## src/rtl/alu_pkg.sv

```systemverilog
`default_nettype none
// ============================================================================
// Module  : alu_pkg
// Brief   : Opcodes, flag indices, instruction fields and FSM types for the
//           ALU issue stage.
// Revision: 1.0
// ============================================================================
package alu_pkg;

    localparam logic [7:0] OP_ADD  = 8'h01;
    localparam logic [7:0] OP_MUL  = 8'h02;
    localparam logic [7:0] OP_CMP  = 8'h03;
    localparam logic [7:0] OP_RSH  = 8'h04;
    localparam logic [7:0] OP_LSH  = 8'h05;
    localparam logic [7:0] OP_LDI  = 8'h06;
    localparam logic [7:0] OP_HALT = 8'hFF;

    localparam int FL_CARRY = 0;
    localparam int FL_OVF   = 1;
    localparam int FL_NEG   = 2;
    localparam int FL_ZERO  = 3;

    localparam int INSTR_W = 24;
    localparam int OPC_LSB = 16;
    localparam int RD_LSB  = 14;
    localparam int RS1_LSB = 12;
    localparam int RS2_LSB = 10;
    localparam int IMM_LSB = 0;

    typedef enum logic [0:0] {
        RUN  = 1'b0,
        HALT = 1'b1
    } state_t;

    // ADD and CMP are the only kinds whose ALU flags are architectural
    typedef enum logic [1:0] {
        KIND_ADD = 2'd0,
        KIND_CMP = 2'd1,
        KIND_ALU = 2'd2,
        KIND_LDI = 2'd3
    } ex_kind_t;

    function automatic logic kind_writes_rd(input ex_kind_t kind);
        return (kind != KIND_CMP);
    endfunction

endpackage : alu_pkg
`default_nettype wire

```

## src/rtl/alu_issue_stage_if.sv

```systemverilog
`default_nettype none
// ============================================================================
// Module  : alu_issue_stage_if
// Brief   : Instruction valid/ready handshake into the issue stage.
// Revision: 1.0
// ============================================================================
interface alu_issue_stage_if;
    import alu_pkg::*;

    logic               instr_valid;
    logic               instr_ready;
    logic [INSTR_W-1:0] instr;

    modport master (
        output instr_valid,
        output instr,
        input  instr_ready
    );

    modport slave (
        input  instr_valid,
        input  instr,
        output instr_ready
    );

endinterface : alu_issue_stage_if
`default_nettype wire

```

## src/rtl/alu_issue_stage_regfile_4x8.sv

```systemverilog
`default_nettype none
// ============================================================================
// Module  : regfile_4x8
// Brief   : 4-entry register file, two async read ports, one sync write port
//           and a debug read port.
// Revision: 1.0
// ============================================================================
module regfile_4x8 #(
    parameter int          DW     = 8,
    parameter logic [DW-1:0] RF_RST = '0
) (
    input  wire logic          clk,
    input  wire logic          rst_n,
    input  wire logic [1:0]    rd_addr_a,
    output logic      [DW-1:0] rd_data_a,
    input  wire logic [1:0]    rd_addr_b,
    output logic      [DW-1:0] rd_data_b,
    input  wire logic          we,
    input  wire logic [1:0]    wr_addr,
    input  wire logic [DW-1:0] wr_data,
    input  wire logic [1:0]    dbg_sel,
    output logic      [DW-1:0] dbg_data
);

    logic [DW-1:0] r_mem [4];

    always_ff @(posedge clk or negedge rst_n) begin
        if (!rst_n) begin
            for (int i = 0; i < 4; i++) begin
                r_mem[i] <= RF_RST;
            end
        end else if (we) begin
            r_mem[wr_addr] <= wr_data;
        end
    end

    assign rd_data_a = r_mem[rd_addr_a];
    assign rd_data_b = r_mem[rd_addr_b];
    assign dbg_data  = r_mem[dbg_sel];

endmodule : regfile_4x8
`default_nettype wire

```

## src/rtl/alu_issue_stage.sv

```systemverilog
`default_nettype none
// ============================================================================
// Module  : alu_issue_stage
// Brief   : Issue/writeback stage around an external combinational ALU, with
//           EX-to-issue forwarding, flags register and RUN/HALT control.
// Revision: 1.0
// ============================================================================
module alu_issue_stage
    import alu_pkg::*;
#(
    parameter int            DW     = 8,
    parameter logic [DW-1:0] RF_RST = 8'h00
) (
    input  wire logic          clk,
    input  wire logic          rst_n,
    alu_issue_stage_if.slave   instr_if,
    input  wire logic          go,
    output logic      [7:0]    alu_opcode,
    output logic      [DW-1:0] alu_op1,
    output logic      [DW-1:0] alu_op2,
    input  wire logic [DW-1:0] alu_dout,
    input  wire logic [7:0]    alu_eflags,
    output logic      [3:0]    flags,
    output logic               wb_valid,
    output logic      [1:0]    wb_rd,
    output logic      [DW-1:0] wb_data,
    output logic               illegal,
    input  wire logic [1:0]    dbg_sel,
    output logic      [DW-1:0] dbg_data
);

    state_t        r_state;
    logic [7:0]    r_alu_opcode;
    logic [DW-1:0] r_alu_op1;
    logic [DW-1:0] r_alu_op2;
    logic [3:0]    r_flags;
    logic          r_wb_valid;
    logic [1:0]    r_wb_rd;
    logic [DW-1:0] r_wb_data;
    logic          r_illegal;
    logic          r_ex_vld;
    logic [1:0]    r_ex_rd;
    logic [DW-1:0] r_ex_imm;
    ex_kind_t      r_ex_kind;

    logic [7:0]    w_opcode;
    logic [1:0]    w_rd;
    logic [1:0]    w_rs1;
    logic [1:0]    w_rs2;
    logic [7:0]    w_imm;
    logic          w_accept;
    logic          w_is_exec;
    logic          w_is_halt;
    logic          w_is_illegal;
    ex_kind_t      w_kind;
    logic [DW-1:0] w_rf_a;
    logic [DW-1:0] w_rf_b;
    logic [DW-1:0] w_op1;
    logic [DW-1:0] w_op2;
    logic [DW-1:0] w_ex_result;
    logic          w_ex_writes;
    logic          w_unused;

    assign w_opcode = instr_if.instr[OPC_LSB +: 8];
    assign w_rd     = instr_if.instr[RD_LSB  +: 2];
    assign w_rs1    = instr_if.instr[RS1_LSB +: 2];
    assign w_rs2    = instr_if.instr[RS2_LSB +: 2];
    assign w_imm    = instr_if.instr[IMM_LSB +: 8];
    assign w_unused = ^{instr_if.instr[9:8], alu_eflags[7:4]};

    assign instr_if.instr_ready = (r_state == RUN);
    assign w_accept = instr_if.instr_valid & instr_if.instr_ready;

    always_comb begin
        w_kind       = KIND_ALU;
        w_is_exec    = 1'b1;
        w_is_halt    = 1'b0;
        w_is_illegal = 1'b0;
        case (w_opcode)
            OP_ADD:                 w_kind = KIND_ADD;
            OP_CMP:                 w_kind = KIND_CMP;
            OP_MUL, OP_RSH, OP_LSH: w_kind = KIND_ALU;
            OP_LDI:                 w_kind = KIND_LDI;
            OP_HALT: begin
                w_is_exec = 1'b0;
                w_is_halt = 1'b1;
            end
            default: begin
                w_is_exec    = 1'b0;
                w_is_illegal = 1'b1;
            end
        endcase
    end

    // The EX result bypasses the register file while its write is in flight
    assign w_ex_result = (r_ex_kind == KIND_LDI) ? r_ex_imm : alu_dout;
    assign w_ex_writes = r_ex_vld & kind_writes_rd(r_ex_kind);
    assign w_op1 = (w_ex_writes && (w_rs1 == r_ex_rd)) ? w_ex_result : w_rf_a;
    assign w_op2 = (w_ex_writes && (w_rs2 == r_ex_rd)) ? w_ex_result : w_rf_b;

    regfile_4x8 #(
        .DW     (DW),
        .RF_RST (RF_RST)
    ) u_regfile (
        .clk       (clk),
        .rst_n     (rst_n),
        .rd_addr_a (w_rs1),
        .rd_data_a (w_rf_a),
        .rd_addr_b (w_rs2),
        .rd_data_b (w_rf_b),
        .we        (w_ex_writes),
        .wr_addr   (r_ex_rd),
        .wr_data   (w_ex_result),
        .dbg_sel   (dbg_sel),
        .dbg_data  (dbg_data)
    );

    always_ff @(posedge clk or negedge rst_n) begin
        if (!rst_n) begin
            r_state <= RUN;
        end else begin
            case (r_state)
                RUN:     if (w_accept && w_is_halt) r_state <= HALT;
                HALT:    if (go) r_state <= RUN;
                default: r_state <= RUN;
            endcase
        end
    end

    always_ff @(posedge clk or negedge rst_n) begin
        if (!rst_n) begin
            r_alu_opcode <= '0;
            r_alu_op1    <= '0;
            r_alu_op2    <= '0;
            r_flags      <= '0;
            r_wb_valid   <= 1'b0;
            r_wb_rd      <= '0;
            r_wb_data    <= '0;
            r_illegal    <= 1'b0;
            r_ex_vld     <= 1'b0;
            r_ex_rd      <= '0;
            r_ex_imm     <= '0;
            r_ex_kind    <= KIND_ADD;
        end else begin
            r_ex_vld   <= 1'b0;
            r_illegal  <= 1'b0;
            r_wb_valid <= 1'b0;

            if (w_accept) begin
                r_alu_op1 <= w_op1;
                r_alu_op2 <= w_op2;
                r_ex_rd   <= w_rd;
                r_ex_imm  <= DW'(w_imm);
                r_ex_kind <= w_kind;
                r_ex_vld  <= w_is_exec;
                r_illegal <= w_is_illegal;
                r_alu_opcode <= (w_is_exec && (w_kind != KIND_LDI)) ? w_opcode : 8'h00;
            end

            if (w_ex_writes) begin
                r_wb_valid <= 1'b1;
                r_wb_rd    <= r_ex_rd;
                r_wb_data  <= w_ex_result;
            end

            // Flags are only defined by the ALU for ADD and CMP
            if (r_ex_vld && ((r_ex_kind == KIND_ADD) || (r_ex_kind == KIND_CMP))) begin
                r_flags <= alu_eflags[3:0];
            end
        end
    end

    assign alu_opcode = r_alu_opcode;
    assign alu_op1    = r_alu_op1;
    assign alu_op2    = r_alu_op2;
    assign flags      = r_flags;
    assign wb_valid   = r_wb_valid;
    assign wb_rd      = r_wb_rd;
    assign wb_data    = r_wb_data;
    assign illegal    = r_illegal;

endmodule : alu_issue_stage
`default_nettype wire
```

## src/flat_wrapper.sv

```systemverilog
// flat-port wrapper written by rule: the top's interface ports become plain ports
module alu_issue_stage_flat import alu_pkg::*;
#(
    parameter int            DW     = 8,
    parameter logic [DW-1:0] RF_RST = 8'h00
)
  (clk, rst_n, go, alu_opcode, alu_op1, alu_op2, alu_dout, alu_eflags, flags, wb_valid, wb_rd, wb_data, illegal, dbg_sel, dbg_data, instr_if_instr_valid, instr_if_instr, instr_if_instr_ready);
  alu_issue_stage_if instr_if_i ();
  input  wire logic clk;
  input  wire logic rst_n;
  input  wire logic go;
  output logic      [7:0] alu_opcode;
  output logic      [DW-1:0] alu_op1;
  output logic      [DW-1:0] alu_op2;
  input  wire logic [DW-1:0] alu_dout;
  input  wire logic [7:0] alu_eflags;
  output logic      [3:0] flags;
  output logic wb_valid;
  output logic      [1:0] wb_rd;
  output logic      [DW-1:0] wb_data;
  output logic illegal;
  input  wire logic [1:0] dbg_sel;
  output logic      [DW-1:0] dbg_data;
  input wire logic [$bits(instr_if_i.instr_valid)-1:0] instr_if_instr_valid;
  input wire logic [$bits(instr_if_i.instr)-1:0] instr_if_instr;
  output wire logic [$bits(instr_if_i.instr_ready)-1:0] instr_if_instr_ready;
  assign instr_if_i.instr_valid = instr_if_instr_valid;
  assign instr_if_i.instr = instr_if_instr;
  assign instr_if_instr_ready = instr_if_i.instr_ready;
  alu_issue_stage #(.DW(DW), .RF_RST(RF_RST)) u_core (.clk(clk), .rst_n(rst_n), .instr_if(instr_if_i), .go(go), .alu_opcode(alu_opcode), .alu_op1(alu_op1), .alu_op2(alu_op2), .alu_dout(alu_dout), .alu_eflags(alu_eflags), .flags(flags), .wb_valid(wb_valid), .wb_rd(wb_rd), .wb_data(wb_data), .illegal(illegal), .dbg_sel(dbg_sel), .dbg_data(dbg_data));
endmodule
```

## config.mk

```make
export PLATFORM = asap7
export DESIGN_NAME = alu_issue_stage_flat
export DESIGN_NICKNAME = d
export VERILOG_FILES = /design/src/rtl/alu_pkg.sv /design/src/rtl/alu_issue_stage_if.sv /design/src/rtl/alu_issue_stage_regfile_4x8.sv /design/src/rtl/alu_issue_stage.sv /design/src/flat_wrapper.sv
export SDC_FILE = /design/constraint.sdc
export NUM_CORES = 1
export LEC_CHECK = 0
export ABC_CLOCK_PERIOD_IN_PS = 350
export BUFFER_PORTS_ARGS = -buffer_cell BUFx4_ASAP7_75t_R
export CORE_ASPECT_RATIO = 0.7
export CORE_UTILIZATION = 53
export CORNER = WC
export CTS_BUF_LIST = BUFx8_ASAP7_75t_R
export CTS_CLUSTER_DIAMETER = 25
export DETAILED_ROUTE_END_ITERATION = 10
export PLACE_DENSITY_LB_ADDON = 0.05
export SLEW_MARGIN = 20
export SYNTH_ARGS = -nofsm -noshare
export SYNTH_HDL_FRONTEND = slang
export SYNTH_SLANG_ARGS = --single-unit
```

## constraint.sdc

```tcl
# times in ps, capacitances in fF
create_clock -name clk -period 350 [get_ports clk]
set_input_delay 52.5 -clock clk [delete_from_list [all_inputs] [get_ports clk]]
set_output_delay 52.5 -clock clk [all_outputs]
set_load 2 [all_outputs]
```

==> results of run 1 <==
[worst min-delay path by stage]
stage                       start                   end  slack [ps]  depth (start not counted)
floorplan                   rst_n     u_core.alu_op1[0]          24                          0
global placement               go        u_core.r_state          76                          2
detailed placement             go        u_core.r_state          78                          2
CTS                         rst_n  u_core.alu_opcode[1]           5                          1
global route        alu_eflags[1]       u_core.flags[1]          14                          2
finish              alu_eflags[1]       u_core.flags[1]          17                          2
[sequential cells by signal, summed over array words and instances (netlist names)]
signal and flops:
u_core.alu_opcode 3, u_core.r_ex_rd 2, u_core.r_ex_vld 1, u_core.wb_valid 1, u_core.flags 4, u_core.u_regfile.r_mem 32, u_core.wb_rd 2, u_core.alu_op1 8
u_core.wb_data 8, u_core.alu_op2 8, u_core.r_ex_kind 2, u_core.illegal 1, u_core.r_state 1, u_core.r_ex_imm 8
[timing repair]
| item | in CTS | in global routing |
|---|---|---|
| pin swaps | 37 | 27 |
| resized for setup | 32 | 23 |
| endpoints found under the hold margin | 1 | 1 |
| gates cloned | 1 | 1 |
| setup endpoints to repair | 48 | 66 |
| setup buffers | 17 | 11 |
| hold buffers | 1 | 1 |
[cells by family after synthesis]
| group | after synthesis |
|---|---|
| flops | 81 |
| buf+inv | 146 |
| other cells | 2 |
| xor+xnor | 5 |
| simple gates | 135 |
| compound gates | 194 |
[stage by stage]
step,total power [uW],cell area [um2]
final,579,93.4
after global placement,403,87.2
after CTS,572,91.6
after global routing,596,93.4
after detailed placement,404,87.2
after floorplan,355,78.6
[power breakdown]
group	internal, uW	switching [uW]
Clock	80.9	78.8
Sequential	191	18.0
Combinational	113	96.5
Total	385	193
[metal layers]
metal	vias to the layer above	GRT usage (%)	wire length (um)
M7	-	0	0
M6	0	0	0
M5	0	2.61	65
M4	72	3.80	269
M3	501	22.5	866
M2	3270	28.3	671
M1	2199	-	-
[final cells by class]
class,instances,area (um2)
fillers,736,43.6
multi-input cells,334,34.4
flip-flops and latches,81,30.7
repair buffers,160,16.5
inverters,86,3.86
tie cells,86,3.76
well taps,72,2.10
clock buffers,10,1.75
clock inverters,6,0.423
[layout by cell type, fill, tap and decap left out, types with 3 or more instances in the layout]
master / synthesis / routed
INVx1: 84 / 82
DFFASRHQNx1: 81 / 81
TIEHIx1: 1 / 81
BUFx4: 0 / 75
NAND2x1: 72 / 67
OA21x2: 66 / 66
AO21x1: 54 / 54
OA211x2: 43 / 43
BUFx2: 32 / 42
BUFx6f: 16 / 30
OR4x1: 18 / 18
AO221x1: 16 / 16
NOR2x1: 12 / 12
AND3x1: 11 / 11
BUFx8: 0 / 10
BUFx3: 10 / 10
AO21x2: 8 / 8
OR4x2: 7 / 7
INVx2: 2 / 5
NAND2x2: 0 / 5
TIELOx1: 1 / 5
XOR2x2: 4 / 4
OAI21x1: 3 / 3
AND2x4: 0 / 3
OR5x1: 3 / 3
INVx4: 0 / 3
[worst max-delay path, stage by stage, from the launching register on]
cell and delay (ps):
DFFASRHQNx1 114, BUFx3 51, OA21x2 39, AO21x2 48, OR4x1 58, OA211x2 57
==> metrics.txt, run 1 <==
DRT Pass-1 Iters 4; failing checks setup timing; Final setup violation count between 50 and 60; Worst Hold Class input pin to register; run status finished, violations left; Fin. Hold Viols 0; CTS tree done; XOR/XNOR Fraction of Synth Area 1.08%; largest family of logic cells by synthesized area compound AO/OA/AOI/OAI gates; Core ar. between 100 and 150 um2; Nets approximately 800; Setup TNS Final -598 ps; drt drc 0; final WL around 1900 um; share of synthesized registers carrying an async set or reset between 90% and 100%; CP arrival approximately 440 ps; top-count cell post-synth INVx1; Compound-Gate Fraction of Synth Area between 20 and 30%; register area share after synthesis about two fifths; Post-Syn Area about 74 um2; Clock Sinks ~80; critical path class register to register; worst slew pin tran between 150 and 200 ps; ys flop type DFFASRHQNx1; Synth area leaders DFFASRHQNx1 41%, OA21x2 9.1%, NAND2x1 8.5%; Mapped Cells approximately 560; IO buf count slightly above 80; post-synthesis sequential element count a little over 80; pre-CTS WS -11.0 ps; GP Congestion a little over 0.6; Iter 0 DRT Violations ~220; CP Launch Point u_core.r_ex_kind[1]; adder-cell share of the synthesized area 0%; Simple-Gate Fraction of Synth Area ~17%; DRT antenna net count 0; Synth Area per Inst roughly 0.13 um2; GR Overflow Total 0; Worst-Skew Late Latency 77 ps; Ant. Diodes 0; Worst Setup EP u_core.alu_op2[3]; RSZ-0062 raised after global routing true; Fmax 2660 MHz; CP startpoint kind register; R2R Setup Slk -26 ps; Worst Setup Slack, final -25.5 ps; pin count of the biggest net entering global routing 42; H-tree depth 3; Max VDD drop between 0.002 and 0.0025 V; die width around 16 um; cell taking the most area after synthesis DFFASRHQNx1; IO Count 95; R2R Path End u_core.alu_op2[3]; Syn-to-layout area delta 25.8%; Via Count between 6000 and 7000; Final Critical Period between 300 and 400 ps; Via density just over 7; final hold slack ~17 ps; DR WL/cell 2.24 um; root buffer cell BUFx8; die height ~12 um; leakage power between 1 and 1.5 uW; Worst Skew between 5 and 6 ps; Setup crit end kind register; Cell Pwr Density a little over 6000 nW/um2; first-pass GRT wire length about 2800 um; clk slew on worst S/H paths ~25 ps; CTS Buf Count 9; synth warn 1; row cnt 36; synth cell count leaders 84 x INVx1, 81 x DFFASRHQNx1, 72 x NAND2x1; share of layout cells above drive strength 1 41.9%; via count of the first global-routing pass ~5400; Rel. slew slack about half; Netlist cell types 32; Starting Density 54.2%; clk buf depth 2; HPWL after DPL between 1000 and 1500 um; placed cells between 700 and 800; worst-path maximum fanout 5; share of the synthesized area in the top cell type 41.4%; R2R cell count 5; Die Area approximately 190 um2; Critical R2R Launch u_core.r_ex_kind[1]; MaxCap Viol Count 0; Final Core Density 68.2%; Post-Layout Cell Count 835; Total GRT Usage 11.7%; Final Max Tran Viols 0; Worst EP required about 420 ps; fin crit share 107%
No activity file was read; power rests on OpenSTA's default activity.
==> run 2: changes to the inputs <==
MAX_ROUTING_LAYER = M5   (was default)
==> run 2 against run 1 <==
The flow still finishes with violations (setup timing). Routed wire length down 2.7%. Setup slack better by 5.5 ps. Clock power down 6%. Design area down 0.58%. Sequential cell count unchanged. Sequential power about the same. Combinational power up 2%. Critical endpoint is now dbg_data[4].
==> metrics.txt, run 2 (synthesis results as in run 1) <==
R2R cell count 5; worst slew pin tran between 100 and 150 ps; via count of the first global-routing pass roughly 5300; Nets ~810; Syn-to-layout area delta 25.1%; leakage power around 1.0 uW; Worst Hold Class input pin to asynchronous set/reset pin; pre-CTS WS -13.8 ps; first-pass GRT wire length roughly 2700 um; MaxCap Viol Count 0; Max VDD drop roughly 0.0027 V; run status finished, violations left; final WL approximately 1800 um; H-tree depth 3; share of layout cells above drive strength 1 between 40% and 50%; GRT M4 Usage ~3.1%; M4 WL post-DR about 230 um; placed cells between 700 and 800; Worst EP required roughly 300 ps; CP Buf/Inv Count 1; IO Count 95; Setup crit end kind output port; die height roughly 12 um; row cnt 36; Via density approximately 7.2; Final setup violation count 35; Setup TNS Final -322 ps; Iter 0 DRT Violations 219; GR peak layer M2; family with the most delay on the worst path compound AO/OA/AOI/OAI gates; M2 usage 27.0%; CTS tree done; M2 wire length between 600 and 700 um; Starting Density between 50 and 60%; Fmax ~2700 MHz; Worst Setup Slack, final -20.0 ps; clk slew on worst S/H paths about 25 ps; CP arrival approximately 320 ps; Biggest register u_core.u_regfile.r_mem; R2R Path End u_core.alu_op2[1]; DRT antenna net count 0; DR WL M3 between 800 and 900 um; RSZ-0062 raised after global routing true; Clock Sinks 81; Final Critical Period around 370 ps; Core ar. between 100 and 150 um2; Worst Skew 6.23 ps; critical path class register to output port; Via Count between 5000 and 6000; IO buf count between 80 and 90; DR WL/cell 2.18 um; clk buf depth 2; Fin. Hold Viols 0; Rel. slew slack between 60% and 70%; Critical R2R Launch u_core.r_ex_kind[1]; Final Max Tran Viols 0; Post-Layout Cell Count around 840; worst path cell trace NAND2x1 > OA211x2 > AO21x1 > BUFx6f; GR Overflow Total 0; HPWL after DPL approximately 1300 um; max FFs per register 32; CP startpoint kind register; die width ~16 um; Total GRT Usage between 10% and 20%; Worst-Skew Late Latency about 80 ps; Die Area slightly below 200 um2; drt drc 0; GP Congestion around 0.67; CP max stage cell DFFASRHQNx1; worst-path maximum fanout 2; Ant. Diodes 0; failing checks setup timing; CTS Buf Count 9; DRT Pass-1 Iters 4; CP max stage delay slightly above 90 ps; Cell Pwr Density about 6200 nW/um2; pin count of the biggest net entering global routing 34; M3 GRT Util between 20% and 30%; root buffer cell BUFx8; R2R Setup Slk -16 ps; most frequent cells in the layout 81 x DFFASRHQNx1, 81 x TIEHIx1, 78 x INVx1; fin crit share 106%
run 2: per-layer routing:
| metal | vias up | share of wire (%) |
|---|---|---|
| M1 | 2201 | - |
| M2 | 3213 | 37 |
| M3 | 496 | 46 |
| M4 | 72 | 13 |
| M5 | 0 | 4.3 |
| M6 | 0 | 0 |
| M7 | - | 0 |
run 2: layout make-up:
class / count / area [um2]
clock inverters: 7 / 0.467
repair buffers: 160 / 15.9
repair inverters: 1 / 0.0437
multi-input cells: 334 / 34.4
well taps: 72 / 2.10
flip-flops and latches: 81 / 30.7
fillers: 761 / 44.1
inverters: 86 / 3.94
tie cells: 86 / 3.76
clock buffers: 9 / 1.57
run 2: report_power, final:
group	total [uW]	internal (uW)	leakage [uW]	switching, uW
registers	208	191	0.174	17.1
clock network	150	73.7	0.0361	76.4
logic	214	115	0.820	98.2
run 2: what timing repair did:
action,CTS,global route
pin swaps,17,14
setup endpoints to repair,49,61
resized for setup,23,22
hold buffers,2,0
setup buffers,23,12
cloned,0,2
endpoints found under the hold margin,22,0
run 2: worst max-delay path by stage:
stage                               start                 to  depth (start not counted)
2_1_floorplan         u_core.r_ex_kind[0]  u_core.alu_op1[0]                          6
3_3_place_gp          u_core.r_ex_kind[1]  u_core.alu_op1[1]                          5
3_5_place_dp            u_core.r_ex_rd[1]  u_core.alu_op2[3]                          4
4_1_cts         u_core.u_regfile.r_mem[8]        dbg_data[0]                          4
5_1_grt         u_core.u_regfile.r_mem[8]        dbg_data[0]                          4
6_report       u_core.u_regfile.r_mem[12]        dbg_data[4]                          4
run 2: per-stage QoR:
step | total power [uW] | util, % | hold slack [ps] | instance area [um2]
after detailed placement | 403 | 63.4 | 74.8 | 86.8
after CTS | 565 | 66.6 | 7.26 | 91.2
after floorplan | 355 | - | 24.3 | 78.6
after global routing | 590 | 67.8 | 6.60 | 92.9
final | 572 | 67.8 | 6.54 | 92.9
after global placement | 402 | 63.4 | 74.5 | 86.8
==> run 3: changes to the inputs <==
ABC_CLOCK_PERIOD_IN_PS = 357   (was 350)
CORE_UTILIZATION = 59   (was 53)
clock period = 357 ps   (was 350 ps; I/O delays follow)
==> run 3 against run 2 <==
Clock skew fell by 1.6 ps. Critical path type unchanged. The run still ends with setup timing unresolved. Core utilization rose by 6.9 points. Combinational power fell by 6%. Setup slack improved by 3.5 ps. Hold slack improved by 11 ps. Sequential cell count did not move. Critical endpoint is now dbg_data[2]. Non-clock buffer count fell by 11.
==> metrics.txt, run 3 (synthesis results as in run 1) <==
run status finished, violations left; failing checks setup timing; Cell Pwr Density roughly 6000 nW/um2; root buffer cell BUFx8; Biggest register u_core.u_regfile.r_mem; via count of the first global-routing pass around 5400; max FFs per register 32; Worst Skew ~4.7 ps; GRT M4 Usage ~4.4%; RSZ-0062 raised after global routing true; # fillers 660; pre-CTS WS -5.70 ps; final WL approximately 1800 um; hold depth 3; CP arrival 320 ps; Final Critical Period approximately 370 ps; GR Overflow Total 0; Max VDD drop 0.00246 V; CTS tree done; Post-Layout Cell Count 820; CP startpoint kind register; Iter 0 DRT Violations between 200 and 250; GP Congestion 0.686; DRT antenna net count 0; clk buf depth 2; Final Max Tran Viols 0; Fin. Hold Viols 0; placed cells 779; R2R cell count 5; DR WL M3 ~840 um; die height approximately 11 um; DR WL/cell roughly 2.2 um; IO Count 95; clock share of power 27.7%; commonest non-fill, non-tap cell in the layout INVx1; Setup crit end kind output port; Total GRT Usage roughly 16%; placed cell areas between 80 and 90 um2; Worst EP required approximately 300 ps; clk slew on worst S/H paths between 20 and 30 ps; NetSw ~190 uW; Syn-to-layout area delta 23.2%; Worst Setup Slack, final -16.5 ps; Clock Sinks around 80; Starting Density 60.6%; critical path class register to output port; Die Area roughly 180 um2; drt drc 0; Final setup violation count 25; Via density ~7.2; Via Count 5939; M2 wire length 583 um; Logic pwr share a little over a third; worst-path maximum fanout 2; sw frac 33.1%; H-tree depth 3; Rel. slew slack between 50 and 60%; GR peak layer M2; DRT Pass-1 Iters 6; M2 usage about 29%; M3 GRT Util 24.6%; fin crit share 105%; leakage power around 1.0 uW; sequential fraction of design power between 30% and 40%; first-pass GRT wire length ~2700 um; row cnt 34; Final Instance Area 91.5 um2; worst slew pin tran between 100 and 150 ps; pin count of the biggest net entering global routing 38; Fmax about 2700 MHz; share of layout cells above drive strength 1 about two fifths; Worst Hold Class input pin to register; Core ar. ~120 um2; M4 WL post-DR 317 um; Worst-Skew Late Latency between 70 and 80 ps; IO buf count 83; MaxCap Viol Count 0; most frequent cells in the layout 84 x INVx1, 81 x DFFASRHQNx1, 81 x TIEHIx1; P_int between 300 and 400 uW; HPWL after DPL between 1000 and 1500 um; final hold slack 17.4 ps; CTS Buf Count 9; Final Core Density 74.7%; Ant. Diodes 0; Nets 793; die width 15.4 um
## run 3: timing repair
action	CTS	global route
hold endpoints to repair	1	1
setup endpoints to repair	30	62
hold buffers	1	1
setup buffers	13	8
gates cloned	0	2
resized for setup	17	16
pin swaps	15	15
## run 3: stage by stage
stage | TNS, ps | total power (uW)
4_1_cts | -141 | 554
2_1_floorplan | -550 | 348
3_5_place_dp | -16.5 | 394
3_3_place_gp | -17.4 | 392
5_1_grt | -381 | 575
6_report | -205 | 559
## run 3: cell type report
class / count / area, um2 / share of cell area [%]
Clock buffer: 10 / 1.75 / 1.91
Clock inverter: 6 / 0.408 / 0.446
Inverter: 86 / 3.82 / 4.18
Multi-Input combinational cell: 334 / 34.2 / 37.4
Sequential cell: 81 / 30.7 / 33.6
Tap cell: 68 / 1.98 / 2.17
Tie cell: 86 / 3.76 / 4.11
Timing Repair Buffer: 149 / 14.9 / 16.3
## run 3: path summary, 6_finish.rpt
path                                            startpoint  slack, ps                          to
worst max-delay path            u_core.u_regfile.r_mem[10]        -17                 dbg_data[2]
worst min-delay path                                    go         17              u_core.r_state
worst max register to register         u_core.r_ex_kind[0]        -12           u_core.alu_op2[1]
min in group asynchronous                            rst_n         20  u_core.u_regfile.r_mem[29]
worst min register to register        u_core.alu_opcode[2]         82        u_core.alu_opcode[2]
max in group asynchronous                            rst_n        209           u_core.alu_op2[0]
## run 3: critical path, stage by stage (launching register included)
cell and delay [ps]:
DFFASRHQNx1 92, NAND2x1 16, OA211x2 55, AO21x1 46
BUFx6f 33
## run 3: layer usage
layer  vias up  part of all wire [%]
M1        2177                     -
M2        3146                    32
M3         540                    46
M4          76                    18
M5           0                   3.6
M6           0                     0
M7           -                     0
## run 3: power groups by stage
stage	combinational (uW)	sequential (uW)	clock, uW
after CTS	195	204	155
final	201	204	155
after floorplan	141	207	0
after global placement	183	209	0
after global routing	209	205	161
after detailed placement	185	209	0
